<file path="config.mk">
export PLATFORM = asap7
export DESIGN_NAME = pipeline_ctrl
export DESIGN_NICKNAME = d
export VERILOG_FILES = /design/src/rtl/pipe_pkg.sv /design/src/rtl/hazard_detect.sv /design/src/rtl/pipeline_ctrl.sv
export SDC_FILE = /design/constraint.sdc
export NUM_CORES = 1
export LEC_CHECK = 0
export ABC_AREA = 1
export BUFFER_PORTS_ARGS = -buffer_cell BUFx2_ASAP7_75t_R
export CAP_MARGIN = 15
export CORE_MARGIN = 1.2
export CORE_UTILIZATION = 40
export CORNER = TC
export CTS_BUF_LIST = BUFx4_ASAP7_75t_R
export CTS_CLUSTER_SIZE = 28
export DETAILED_ROUTE_END_ITERATION = 6
export PLACE_DENSITY = 0.66
export SLEW_MARGIN = 10
export SYNTH_ARGS = -nofsm -noshare
export SYNTH_HDL_FRONTEND = slang
export SYNTH_HIERARCHICAL = 1
export SYNTH_MINIMUM_KEEP_SIZE = 0
export SYNTH_SLANG_ARGS = --single-unit
</file>
<file path="constraint.sdc">
# times in ps, capacitances in fF
create_clock -name clk -period 300 [get_ports clk]
set_input_delay 15 -clock clk [delete_from_list [all_inputs] [get_ports clk]]
set_output_delay 15 -clock clk [all_outputs]
set_load 0.5 [all_outputs]
</file>
<file path="src/rtl/pipe_pkg.sv">
// Shared types and constants for the 5-stage pipeline control logic.
package pipe_pkg;

  localparam int REG_IDX_W = 5;
  localparam logic [31:0] NOP_INSTR = 32'h0000_0000;

  typedef enum logic [1:0] {
    RUN      = 2'd0,
    MEM_WAIT = 2'd1,
    ERROR    = 2'd2
  } state_e;

  // A register index can only collide with a real producer; r0 is hard-wired zero.
  function automatic logic reg_match(input logic [REG_IDX_W-1:0] producer,
                                     input logic [REG_IDX_W-1:0] consumer);
    return (producer != {REG_IDX_W{1'b0}}) && (producer == consumer);
  endfunction

endpackage

</file>
<file path="src/rtl/hazard_detect.sv">
// Load-use hazard comparison between the EX-stage load and the ID-stage sources.
module hazard_detect
  import pipe_pkg::*;
(
  input  logic                 ex_mem_read_i,
  input  logic [REG_IDX_W-1:0] ex_write_reg_i,
  input  logic [REG_IDX_W-1:0] id_rs_i,
  input  logic [REG_IDX_W-1:0] id_rt_i,
  input  logic                 id_uses_rt_i,
  output logic                 lu_hazard_o
);

  // rt only matters when the ID instruction actually reads it as a source.
  always_comb begin
    lu_hazard_o = 1'b0;
    if (ex_mem_read_i) begin
      lu_hazard_o = reg_match(ex_write_reg_i, id_rs_i) |
                    (id_uses_rt_i & reg_match(ex_write_reg_i, id_rt_i));
    end else begin
      lu_hazard_o = 1'b0;
    end
  end

endmodule

</file>
<file path="src/rtl/pipeline_ctrl.sv">
// Hazard/stall controller: drives capture, flush and bubble controls of the pipeline
// registers for load-use hazards, taken branches and data-memory waits with timeout.
module pipeline_ctrl
  import pipe_pkg::*;
#(
  parameter int MEM_TIMEOUT = 15,
  parameter int CNT_W       = 16
) (
  input  logic                 clk,
  input  logic                 rst_n,
  input  logic [REG_IDX_W-1:0] id_rs,
  input  logic [REG_IDX_W-1:0] id_rt,
  input  logic                 id_uses_rt,
  input  logic                 ex_MemRead,
  input  logic [REG_IDX_W-1:0] ex_writeReg,
  input  logic                 branch_taken,
  input  logic                 mem_req,
  input  logic                 mem_ready,
  output logic                 PCWrite,
  output logic                 IFIDWrite,
  output logic                 IFIDFlush,
  output logic                 IDEXWrite,
  output logic                 IDEXBubble,
  output logic                 EXMEMWrite,
  output logic                 MEMWBBubble,
  output logic [CNT_W-1:0]     stall_cnt,
  output logic                 mem_timeout
);

  localparam int                WAIT_W   = $clog2(MEM_TIMEOUT) + 1;
  localparam logic [WAIT_W-1:0] WAIT_MAX = WAIT_W'(MEM_TIMEOUT);
  localparam logic [CNT_W-1:0]  CNT_MAX  = {CNT_W{1'b1}};

  state_e              state_q, state_d;
  logic [WAIT_W-1:0]   wait_cnt_q, wait_cnt_d;
  logic [CNT_W-1:0]    stall_cnt_q, stall_cnt_d;
  logic                mem_timeout_q, mem_timeout_d;
  logic                memwait_s;
  logic                lu_hazard_s;

  assign memwait_s = mem_req & ~mem_ready;

  hazard_detect u_hazard_detect (
    .ex_mem_read_i  (ex_MemRead),
    .ex_write_reg_i (ex_writeReg),
    .id_rs_i        (id_rs),
    .id_rt_i        (id_rt),
    .id_uses_rt_i   (id_uses_rt),
    .lu_hazard_o    (lu_hazard_s)
  );

  // Control outputs: priority ERROR > memory wait > load-use > taken branch.
  always_comb begin
    PCWrite     = 1'b1;
    IFIDWrite   = 1'b1;
    IFIDFlush   = 1'b0;
    IDEXWrite   = 1'b1;
    IDEXBubble  = 1'b0;
    EXMEMWrite  = 1'b1;
    MEMWBBubble = 1'b0;
    case (state_q)
      RUN, MEM_WAIT: begin
        if (memwait_s) begin
          PCWrite     = 1'b0;
          IFIDWrite   = 1'b0;
          IDEXWrite   = 1'b0;
          EXMEMWrite  = 1'b0;
          MEMWBBubble = 1'b1;
        end else if (lu_hazard_s) begin
          // The branch is suppressed here and re-resolved once the load has moved on.
          PCWrite    = 1'b0;
          IFIDWrite  = 1'b0;
          IDEXBubble = 1'b1;
        end else if (branch_taken) begin
          IFIDFlush = 1'b1;
        end else begin
          IFIDFlush = 1'b0;
        end
      end
      default: begin
        PCWrite     = 1'b0;
        IFIDWrite   = 1'b0;
        IDEXWrite   = 1'b0;
        EXMEMWrite  = 1'b0;
        MEMWBBubble = 1'b1;
      end
    endcase
  end

  // Next state, wait counter, error flag and saturating stall counter.
  always_comb begin
    state_d       = state_q;
    wait_cnt_d    = wait_cnt_q;
    mem_timeout_d = mem_timeout_q;
    stall_cnt_d   = stall_cnt_q;
    case (state_q)
      RUN: begin
        if (memwait_s) begin
          state_d    = MEM_WAIT;
          wait_cnt_d = WAIT_W'(1);
        end else begin
          wait_cnt_d = {WAIT_W{1'b0}};
        end
      end
      MEM_WAIT: begin
        if (!memwait_s) begin
          state_d    = RUN;
          wait_cnt_d = {WAIT_W{1'b0}};
        end else if (wait_cnt_q >= WAIT_MAX) begin
          state_d       = ERROR;
          mem_timeout_d = 1'b1;
        end else begin
          wait_cnt_d = wait_cnt_q + WAIT_W'(1);
        end
      end
      ERROR: begin
        state_d = ERROR;
      end
      default: begin
        state_d = ERROR;
      end
    endcase
    if (!PCWrite && (stall_cnt_q != CNT_MAX)) begin
      stall_cnt_d = stall_cnt_q + CNT_W'(1);
    end else begin
      stall_cnt_d = stall_cnt_q;
    end
  end

  // State and counter registers.
  always_ff @(posedge clk or negedge rst_n) begin
    if (!rst_n) begin
      state_q       <= RUN;
      wait_cnt_q    <= {WAIT_W{1'b0}};
      stall_cnt_q   <= {CNT_W{1'b0}};
      mem_timeout_q <= 1'b0;
    end else begin
      state_q       <= state_d;
      wait_cnt_q    <= wait_cnt_d;
      stall_cnt_q   <= stall_cnt_d;
      mem_timeout_q <= mem_timeout_d;
    end
  end

  assign stall_cnt   = stall_cnt_q;
  assign mem_timeout = mem_timeout_q;

endmodule

</file>
### Word-level counts from Yosys, hierarchy flattened

Index checks and enable logic that the tools add are counted.

| storage, ports and cells | value |
|---|---|
| flip-flop bits (word level) | 24 |
| input port bits | 22 |
| logic and storage cells | 52 |

| cells by class | value |
|---|---|
| bitwise operators | 4 |
| magnitude comparators | 1 |
| reductions and logical operators | 11 |
| add/sub/neg operators | 2 |
| equality and inequality tests | 7 |
| mux-type cells | 23 |

Operators by type and width:

| cell | count |
|---|---|
| 16-bit by 1-bit adder with 16-bit output, second input constant | 1 |
| 1-bit 2-to-1 mux | 16 |
| 16-bit != test, second input constant | 1 |
| 5-bit == test | 2 |
| 5-bit 2-to-1 mux | 2 |
| 5-bit one-hot mux with 2 select lines | 1 |
| 2-bit 2-to-1 mux | 3 |
| 3-bit != test, second input constant | 2 |
| 5-bit by 1-bit adder with 5-bit output, second input constant | 1 |
| 5-bit by 4-bit >= comparator with 1-bit output, second input constant | 1 |
| 5-bit nonzero test | 1 |
| 2-bit one-hot mux with 2 select lines | 1 |
| 2-bit AND reduction | 2 |
| 1-bit logical AND | 3 |
| 3-bit AND reduction | 1 |
| 1-bit AND | 2 |
| 2-bit by 1-bit == test with 1-bit output, second input constant | 1 |
| 2-bit logical NOT | 1 |
| 2-bit != test, second input constant | 1 |
| 2-bit nonzero test | 1 |
| 2-bit OR reduction | 1 |
| 1-bit logical NOT | 1 |
| 1-bit NOT | 1 |
| 1-bit OR | 1 |

### Logic depth before layout (Yosys ltp)

Gate-level depths: netlist (run 1).

| depth | value |
|---|---|
| depth after elaboration | 10 |
| mapped depth | 11 |
| gate-level depth less buffers | 10 |

### Modules after synthesis

Netlist (run 1), hierarchy kept.

Modules (own cells, without submodules):

| module | times used | area each (um^2) | cells an instance |
|---|---|---|---|
| pipeline_ctrl | 1 | 23.255 | 175 |
| hazard_detect | 1 | 3.003 | 23 |

### Worst setup path before layout (run 1)

OpenSTA, ideal clock, no wires.

| timing path | value |
|---|---|
| path kind | register to register |
| start point | register stall_cnt_q[1] (netlist: stall_cnt[1]) |
| end point | register stall_cnt_q[10] (netlist: stall_cnt[10]) |
| path slack | 39.4 ps |
| arrival | 234.0 ps |
| period minus slack after synthesis | 260.6 ps |
| stages on the path, launching flop included | 7 |
| library setup time | 26.6 ps |
| cells stage by stage | DFFASRHQNx1 > NOR2x2 > NAND2x2 > NOR2x2 > AOI21x1 > INVx4 > OAI21x1 |

| on the way | value |
|---|---|
| longest elaborated chain between the ends | 2 |
| elaborated cells on any way between the ends | 3 |

RTL lines:

| element | RTL line | source |
|---|---|---|
| from (decl) | pipeline_ctrl.sv:36 | `logic [CNT_W-1:0] stall_cnt_q, stall_cnt_d;` |
| from (signal assigned) | pipeline_ctrl.sv:135 | `stall_cnt_q <= {CNT_W{1'b0}};` |
| from (signal assigned) | pipeline_ctrl.sv:140 | `stall_cnt_q <= stall_cnt_d;` |
| branches (longest 2 deep; another with 16-bit by 1-bit adder with 16-bit output) | n/a |  |

Parallel ways; which one is timed is not known.
A chain may end at the register's enable or synchronous reset.

### Final worst setup path (run 1)

| timing path | value |
|---|---|
| start point | register state_q[1] |
| end point | output IFIDWrite |

| on the way | value |
|---|---|
| longest elaborated chain between the ends | 3 |
| elaborated cells on any way between the ends | 4 |

RTL lines:

| element | RTL line | source |
|---|---|---|
| from (decl) | pipeline_ctrl.sv:34 | `state_e state_q, state_d;` |
| from (signal assigned) | pipeline_ctrl.sv:138 | `state_q <= state_d;` |
| 2-bit by 1-bit == test with 1-bit output or 2-bit logical NOT (tied branches) | pipeline_ctrl.sv:61 | `case (state_q)` |
| 2-bit OR reduction * | pipeline_ctrl.sv:61 |  |
| 1-bit 2-to-1 mux * | pipeline_ctrl.sv:61 |  |
| to (decl) | pipeline_ctrl.sv:20 | `output logic IFIDWrite,` |

Mark *: on every way between the ends. The rest lies on a longest branch, timed or not.

==> reports/qor.yml, run 1 <==
yosys:
  ys.flop_type: "DFFASRHQNx1"
  synth_top_area_share_pct: 34.6
  synth_area_um2: 26.3
  yosysSeqAreaShare_pct: 34.6
  yosys_warnings: 33
  synth_area_leader_cell: "DFFASRHQNx1"
  synth.most_common_cell: "NOR2x1"
  syn_area_per_cell_um2: 0.133
  synthCells: 198
  synth_cell_types: 28
  async_flop_share_pct: 100
  ys_top_cells_by_count: "35 x NOR2x1, 28 x INVx1, 25 x NAND2x1"
  synth_area_leaders: "DFFASRHQNx1 35%, NOR2x1 12%, OAI21x1 8.9%"
  ys_seq_elements: 24
timing:
  setup_violations: 0
  rsz0062_at_grt: "no"
  finalMaxSlewViolations: 0
  fin_ws_ps: 34.6
  relSlewSlack_pct: 66.4
  setup-tns-final_ps: 0
  period_share_pct: 88.5
  finalCriticalPeriod_ps: 265
  hold_viol_final: 0
  worstMarginPinSlew_ps: 108
  fin_skew_ps: 3.83
  fmax_ghz: 3.77
placed_design:
  port_buffers: 45
  pre_cts_ws_ps: 22.1
  dp_cells: 327
  hpwl_um: 407
  gp_congestion: 0.539
critical_path:
  r2r_end: "wait_cnt_q[0]$_DFFE_PN0P_"
  rr_worst_depth: 6
  crit_required_ps: 285
  end_kind: "primary output"
  cp_common_cell: "BUFx3"
  path_cells: "BUFx3 > AND3x1 > BUFx3 > BUFx2"
  crit_path_start_kind: "register"
  crit_path_top_delay_cell: "DFFASRHQNx1"
  cp_data_arrival_time_ps: 250
  cp_max_fo: 7
  r2r_start: "wait_cnt_q[0]$_DFFE_PN0P_"
  cpPeakStageDelay_ps: 62
  setup.reg_to_reg.worst_slack_ps: 35
  path_class: "register to primary output"
clocking:
  clk_latency_ps: 54
  clkTransAtPathRegs_ps: 27
  clockBufferDepth: 2
  numCtsBuffers: 3
  htree_num_levels: 1
  cts_tree: "done"
  cts_root_buf: "BUFx4"
  cts.sinks: 24
floorplanning:
  coreArea_um2: 63.0
  die_w_um: 10.5
  fp-row-count: 29
  die_h_um: 10.5
  ios: 46
  die_area_um2: 110
  start_util_pct: 41.7
final_layout:
  utilization_pct: 52.4
  nets: 298
  area_growth_pct: 25.8
  final_cell_count_no_fill: 333
  drive_gt1_share_pct: 33.8
  n_antenna_cell: 0
pwr:
  vdd_drop_max_v: 0.00149
  powerDensity_nw_per_um2: 4070
  leakagePower_nw: 28.7
status:
  status: "finished clean"
global_routing:
  grt_pass1_wl_um: 810
  grt.total_usage_pct: 5.69
  grt_pass1_vias: 1787
  grt_max_degree: 25
  grt_overflow_total: 0
route:
  dr.pass1.iters: 2
  wl_per_cell_um: 1.44
  totalWireLength_um: 481
  via_per_inst: 5.46
  dr_total_vias: 1818
  drc_errors: 0
  ant_nets: 0
  drt_iter0_markers: 15
hold_path:
  hp-class: "input pin to asynchronous set/reset pin"
run:
  drv_cap: 0
-- metrics by stage --
stage | hold slack, ps | instance area [um2] | total power [W]
6_report | 1.99 | 33.0 | 0.000135
3_5_place_dp | 35.9 | 32.5 | 0.0000874
5_1_grt | 5.23 | 33.0 | 0.000140
2_1_floorplan | -6.16 | 27.3 | 0.0000785
3_3_place_gp | 35.6 | 32.5 | 0.0000873
4_1_cts | 4.02 | 33.0 | 0.000136
-- routing by layer --
| metal | routed length, um | global-route usage (%) | vias up | share of wire [%] |
|---|---|---|---|---|
| M7 | 0 | 0 | - | 0 |
| M6 | 0 | 0 | 0 | 0 |
| M5 | 14 | 1.82 | 0 | 2.9 |
| M4 | 55 | 3.18 | 19 | 11 |
| M3 | 220 | 10.8 | 90 | 46 |
| M2 | 190 | 12.0 | 984 | 40 |
| M1 | - | - | 725 | - |
-- cell families after synthesis --
logic type	count (synthesis)	share of synthesized area [%]
AND/OR/NAND/NOR	88	31.6
buffers and inverters	34	6.66
AO/OA/AOI/OAI	30	13.7
flip-flops	24	34.6
XOR/XNOR	21	13.2
other	1	0.167
-- timing repair --
item                      in CTS  in global routing
setup buffers                  0                  0
hold endpoints to repair      24                  0
hold buffers                   2                  0
resized for setup              0                  0
-- report_power, final --
part	internal (W)	total, W	leakage (nW)	switching (W)
clock	0.0000192	0.0000491	0.409	0.0000299
combinational	0.00000963	0.0000211	24.2	0.0000114
sequential	0.0000644	0.0000644	4.12	0
-- cells in the final DEF, fill, tap and decap left out, drive strengths merged --
cell / instances
DFFASRHQN: 24
OA21: 1
NAND3: 2
AND2: 7
OAI21: 20
TIEHI: 24
XNOR2: 1
BUF: 57
OA211: 1
AND3: 3
NAND2: 26
OR2: 4
XOR2: 20
INV: 31
NOR2: 38
AND4: 2
NOR3: 2
OR3: 4
AO31: 1
AOI21: 7
-- final cells by class --
type	instances	area [um2]
clock buffers	3	0.306
clock inverters	1	0.0583
fillers	348	30.0
inverters	30	1.37
multi-input cells	139	15.4
flip-flops and latches	24	9.10
well taps	58	1.69
tie cells	24	1.05
repair buffers	54	4.10
-- critical path, delay by kind of cell, from the launching register on --
family / cells / cell delay (ps)
buffers and inverters: 3 / 86
flip-flops: 1 / 62
AND/OR/NAND/NOR: 1 / 46
-- flip-flops by register name, summed over array words and instances (netlist names) --
signal,flops
wait_cnt_q,5
mem_timeout,1
state_q,2
stall_cnt,16
-- how the worst max path moves through the flow --
stage	endpoint	depth (start not counted)	slack, ps	from
detailed placement	stall_cnt[6]$_DFFE_PN0P_	11	22	ex_writeReg[3]
floorplan	stall_cnt[10]$_DFFE_PN0P_	6	39	stall_cnt[1]$_DFFE_PN0P_
finish	IFIDWrite	4	35	state_q[1]$_DFFE_PN0P_
global route	wait_cnt_q[0]$_DFFE_PN0P_	6	22	wait_cnt_q[0]$_DFFE_PN0P_
global placement	stall_cnt[0]$_DFFE_PN0P_	11	27	ex_writeReg[3]
CTS	wait_cnt_q[0]$_DFFE_PN0P_	6	33	wait_cnt_q[0]$_DFFE_PN0P_
Note: power is estimated with default switching activity, not from simulation.
==> inputs of run 2 (changes only) <==
Settings changed: REMOVE_ABC_BUFFERS set to 1.
==> reports/qor.yml, run 2 (synthesis results as in run 1) <==
final_layout:
  nets: 297
  final_cell_count_no_fill: 332
  largest_reg_flops: 16
  n_antenna_cell: 0
  fillCellCount: 359
  mostFrequentLayoutCells: "47 x BUFx2, 35 x NOR2x1, 28 x INVx1"
  utilization_pct: 52.2
  final_common_cell: "BUFx2"
  area_growth_pct: 25.3
  drive_gt1_share_pct: 33.6
clocking:
  cts_resized: 0
  ctsHoldBuffers: 2
  cts_tree: "done"
  numCtsBuffers: 3
  cts_setup_buffers: 0
  cts_root_buf: "BUFx4"
  htree_num_levels: 1
  clockBufferDepth: 2
  clkTransAtPathRegs_ps: 27
  cts.sinks: 24
  clk_latency_ps: 54
route:
  route.m4.wl_um: 52
  drc_errors: 0
  totalWireLength_um: 477
  wl_m3_um: 221
  wl_m2_um: 184
  dr.pass1.iters: 2
  via_per_inst: 5.30
  drt_iter0_markers: 10
  ant_nets: 0
  dr_total_vias: 1761
  wl_per_cell_um: 1.44
run:
  drv_cap: 0
pwr:
  power_w: 0.000136
  pwr-share-comb_pct: 15.6
  p_clk_share_pct: 36.9
  switching_share_pct: 30.9
  vdd_drop_max_v: 0.00150
  power.switching_w: 0.0000419
  internal-power_w: 0.0000937
  powerDensity_nw_per_um2: 4120
  seqPwrFrac_pct: 47.5
  leakagePower_nw: 28.3
global_routing:
  grt_max_degree: 25
  grt_overflow_total: 0
  grt.total_usage_pct: 5.61
  grt_pass1_vias: 1722
  grt_pass1_wl_um: 801
critical_path:
  rr_worst_depth: 6
  crit_path_start_kind: "register"
  crit_required_ps: 285
  cp_max_fo: 7
  cp_data_arrival_time_ps: 251
  r2r_end: "wait_cnt_q[0]$_DFFE_PN0P_"
  path_class: "register to primary output"
  r2r_start: "wait_cnt_q[0]$_DFFE_PN0P_"
  setup.reg_to_reg.worst_slack_ps: 35
  end_kind: "primary output"
timing:
  relSlewSlack_pct: 65.6
  worstMarginPinSlew_ps: 110
  setup_violations: 0
  fin_skew_ps: 3.07
  setup-tns-final_ps: 0
  fin_ws_ps: 33.9
  rsz0062_at_grt: "no"
  fmax_ghz: 3.76
  finalCriticalPeriod_ps: 266
  hold_viol_final: 0
  period_share_pct: 88.7
  finalMaxSlewViolations: 0
placed_design:
  hpwl_um: 408
  pre_cts_ws_ps: 28.0
  port_buffers: 45
  dp_cells: 326
  gp_congestion: 0.553
floorplanning:
  start_util_pct: 41.7
  ios: 46
  coreArea_um2: 63.0
  fp-row-count: 29
  die_h_um: 10.5
  die_area_um2: 110
  die_w_um: 10.5
status:
  status: "finished clean"
hold_path:
  hp-class: "input pin to asynchronous set/reset pin"
[run 2: cell type report]
class,count,area [um2],share of cell area (%)
multi-input combinational,139,15.4,46.7
sequential,24,9.10,27.6
timing repair buffer,53,3.95,12.0
tap,58,1.69,5.14
inverter,30,1.37,4.16
tie,24,1.05,3.19
clock buffer,3,0.306,0.930
clock inverter,1,0.0729,0.222
[run 2: metal layers]
metal	vias up	part of all wire, %	global-route usage, %
M1	725	-	-
M2	929	39	12.0
M3	84	46	10.8
M4	23	11	2.81
M5	0	3.8	1.86
M6	0	0	0
M7	-	0	0
[run 2: metrics by stage]
| stage | instance area, um2 | hold slack, ps |
|---|---|---|
| final | 32.9 | 5.48 |
| after global routing | 32.9 | 7.78 |
| after CTS | 32.9 | 5.83 |
| after detailed placement | 32.4 | 38.1 |
| after global placement | 32.4 | 36.8 |
| after floorplan | 26.9 | -6.16 |
[run 2: worst max-delay path by stage]
| stage | start | endpoint | slack (ps) | depth (start not counted) |
|---|---|---|---|---|
| after detailed placement | ex_writeReg[0] | stall_cnt[5]$_DFFE_PN0P_ | 28 | 10 |
| after CTS | state_q[1]$_DFFE_PN0P_ | PCWrite | 33 | 4 |
| after floorplan | id_rt[0] | stall_cnt[5]$_DFFE_PN0P_ | 14 | 9 |
| after global routing | wait_cnt_q[0]$_DFFE_PN0P_ | wait_cnt_q[0]$_DFFE_PN0P_ | 23 | 6 |
| after global placement | ex_writeReg[0] | stall_cnt[0]$_DFFE_PN0P_ | 28 | 10 |
| final | state_q[1]$_DFFE_PN0P_ | IFIDWrite | 34 | 4 |
[run 2: power groups by stage]
stage	clock, W	sequential, W	combinational (W)
after floorplan	0	0.0000666	0.0000118
after global placement	0	0.0000666	0.0000207
after detailed placement	0	0.0000666	0.0000208
after CTS	0.0000522	0.0000644	0.0000213
after global routing	0.0000545	0.0000643	0.0000225
final	0.0000501	0.0000644	0.0000211
[run 2: worst max-delay path: stages, from the launching register on]
cell,delay (ps)
DFFASRHQNx1,63
BUFx3,25
AND3x1,46
BUFx3,38
BUFx2,23
==> inputs of run 3 (changes only) <==
--- a/config.mk
+++ b/config.mk
@@ -15,6 +15,5 @@
 export CTS_CLUSTER_SIZE = 28
 export DETAILED_ROUTE_END_ITERATION = 6
-export PLACE_DENSITY = 0.66
-export REMOVE_ABC_BUFFERS = 1
+export PLACE_DENSITY = 0.68
 export SLEW_MARGIN = 10
 export SYNTH_ARGS = -nofsm -noshare
==> constraint.sdc (replaced) <==
# times in ps, capacitances in fF
create_clock -name clk -period 230 [get_ports clk]
set_input_delay 46 -clock clk [delete_from_list [all_inputs] [get_ports clk]]
set_output_delay 46 -clock clk [all_outputs]
set_load 0.5 [all_outputs]
==> reports/qor.yml, run 3 (synthesis results as in run 1) <==
timing:
  fin_skew_ps: 4.27
  fmax_ghz: 3.87
  fin_ws_ps: -28.5
  rsz0062_at_grt: "yes"
  relSlewSlack_pct: 65.9
  finalMaxSlewViolations: 0
  hold_slack_ps: 2.70
  finalCriticalPeriod_ps: 259
  period_share_pct: 112
  worstMarginPinSlew_ps: 109
  hold_viol_final: 0
  setup_violations: 19
final_layout:
  mostFrequentLayoutCells: "62 x BUFx3, 28 x NOR2x1, 27 x BUFx2"
  n_antenna_cell: 0
  drive_gt1_share_pct: 53.4
  final_cell_count_no_fill: 386
  area_growth_pct: 53.3
  nets: 351
  final_common_cell: "BUFx3"
  largest_reg_flops: 16
pwr:
  vdd_drop_max_v: 0.00207
  leakagePower_nw: 45.9
  powerDensity_nw_per_um2: 4460
status:
  violations: "negative setup slack"
  status: "finished, violations left"
placed_design:
  dp_cells: 358
  hpwl_um: 440
  port_buffers: 45
  gp_congestion: 0.557
floorplanning:
  start_util_pct: 41.7
  fp-row-count: 29
  die_h_um: 10.5
  ios: 46
  die_area_um2: 110
  die_w_um: 10.5
  coreArea_um2: 63.0
critical_path:
  cp_data_arrival_time_ps: 213
  end_kind: "primary output"
  crit_path_start_kind: "register"
  crit_required_ps: 184
  cp_max_fo: 4
  path_class: "register to primary output"
route:
  ant_nets: 0
  via_per_inst: 5.16
  dr_total_vias: 1992
  dr.pass1.iters: 2
  drc_errors: 0
  totalWireLength_um: 533
  drt_iter0_markers: 20
  wl_per_cell_um: 1.38
hold_path:
  hp-class: "input pin to asynchronous set/reset pin"
clocking:
  clockBufferDepth: 2
  clkTransAtPathRegs_ps: 29
  numCtsBuffers: 3
  cts.sinks: 24
  cts_tree: "done"
  cts_root_buf: "BUFx4"
  clk_latency_ps: 55
  htree_num_levels: 1
global_routing:
  grt_pass1_vias: 1999
  grt_pass1_wl_um: 889
  grt_overflow_total: 0
  grt_max_degree: 25
  grt.total_usage_pct: 6.13
run:
  drv_cap: 0
-- run 3: cell types whose count changed in the layout (fill, tap and decap cells not counted), moves of 13 or more --
cell and delta:
INVx2 +13, BUFx6f +13, BUFx3 +56, BUFx2 -20, INVx1 -15
-- run 3: power breakdown --
group,internal (W),switching (W)
Clock,0.0000257,0.0000398
Combinational,0.0000145,0.0000154
Sequential,0.0000840,0
-- run 3: layout make-up --
cell class	instances	area, um2
clock buffers	3	0.306
clock inverters	1	0.0729
flip-flops and latches	24	9.10
repair buffers	106	9.90
tie cells	24	1.05
inverters	30	1.66
fillers	358	22.7
well taps	58	1.69
multi-input cells	140	16.5
-- run 3: final timing paths --
check                                                from                        end  slack, ps  cells after the start
max in group asynchronous                           rst_n   stall_cnt[0]$_DFFE_PN0P_        199                      1
worst max register to register  stall_cnt[13]$_DFFE_PN0P_  stall_cnt[14]$_DFFE_PN0P_         -8                      7
min in group clk                                mem_ready  wait_cnt_q[0]$_DFFE_PN0P_         40                      5
worst min register to register    mem_timeout$_DFFE_PN0P_    mem_timeout$_DFFE_PN0P_         54                      1
worst max-delay path               state_q[1]$_DFFE_PN0P_                    PCWrite        -29                      4
worst min-delay path                                rst_n    mem_timeout$_DFFE_PN0P_          3                      1
-- run 3: metal layers --
layer	vias to the layer above	track usage, %	part of all wire [%]	wire length, um
M3	84	12.5	50	265
M5	0	1.59	2.4	13
M2	1057	13.1	37	199
M6	0	0	0	0
M7	-	0	0	0
M1	836	-	-	-
M4	15	2.59	10	54
-- run 3: per-stage QoR --
step           total power [W]  worst slack [ps]  utilization (%)  area, um2  setup TNS (ps)
2_1_floorplan         0.000102             -50.8                -       27.4            -601
3_3_place_gp          0.000114             -55.5             56.2       35.4            -864
3_5_place_dp          0.000114             -60.4             56.2       35.4            -934
4_1_cts               0.000180             -32.7             61.1       38.5            -195
5_1_grt               0.000185             -35.9             63.9       40.3            -353
6_report              0.000179             -28.5             63.9       40.3            -195
-- run 3: worst max-delay path, cell delays in order, from the launching register on --
cell and delay [ps]:
DFFASRHQNx1 66, BUFx3 27, AND3x4 29, BUFx6f 19, BUFx6f 16
-- run 3: what timing repair did --
action                                  CTS  global route
hold endpoints to repair                  0             0
setup buffers                            14            10
cloned                                    0             1
gates resized for setup                  44            27
endpoints found under the setup margin   24            39
hold buffers                              0             0
pin swaps                                15            19
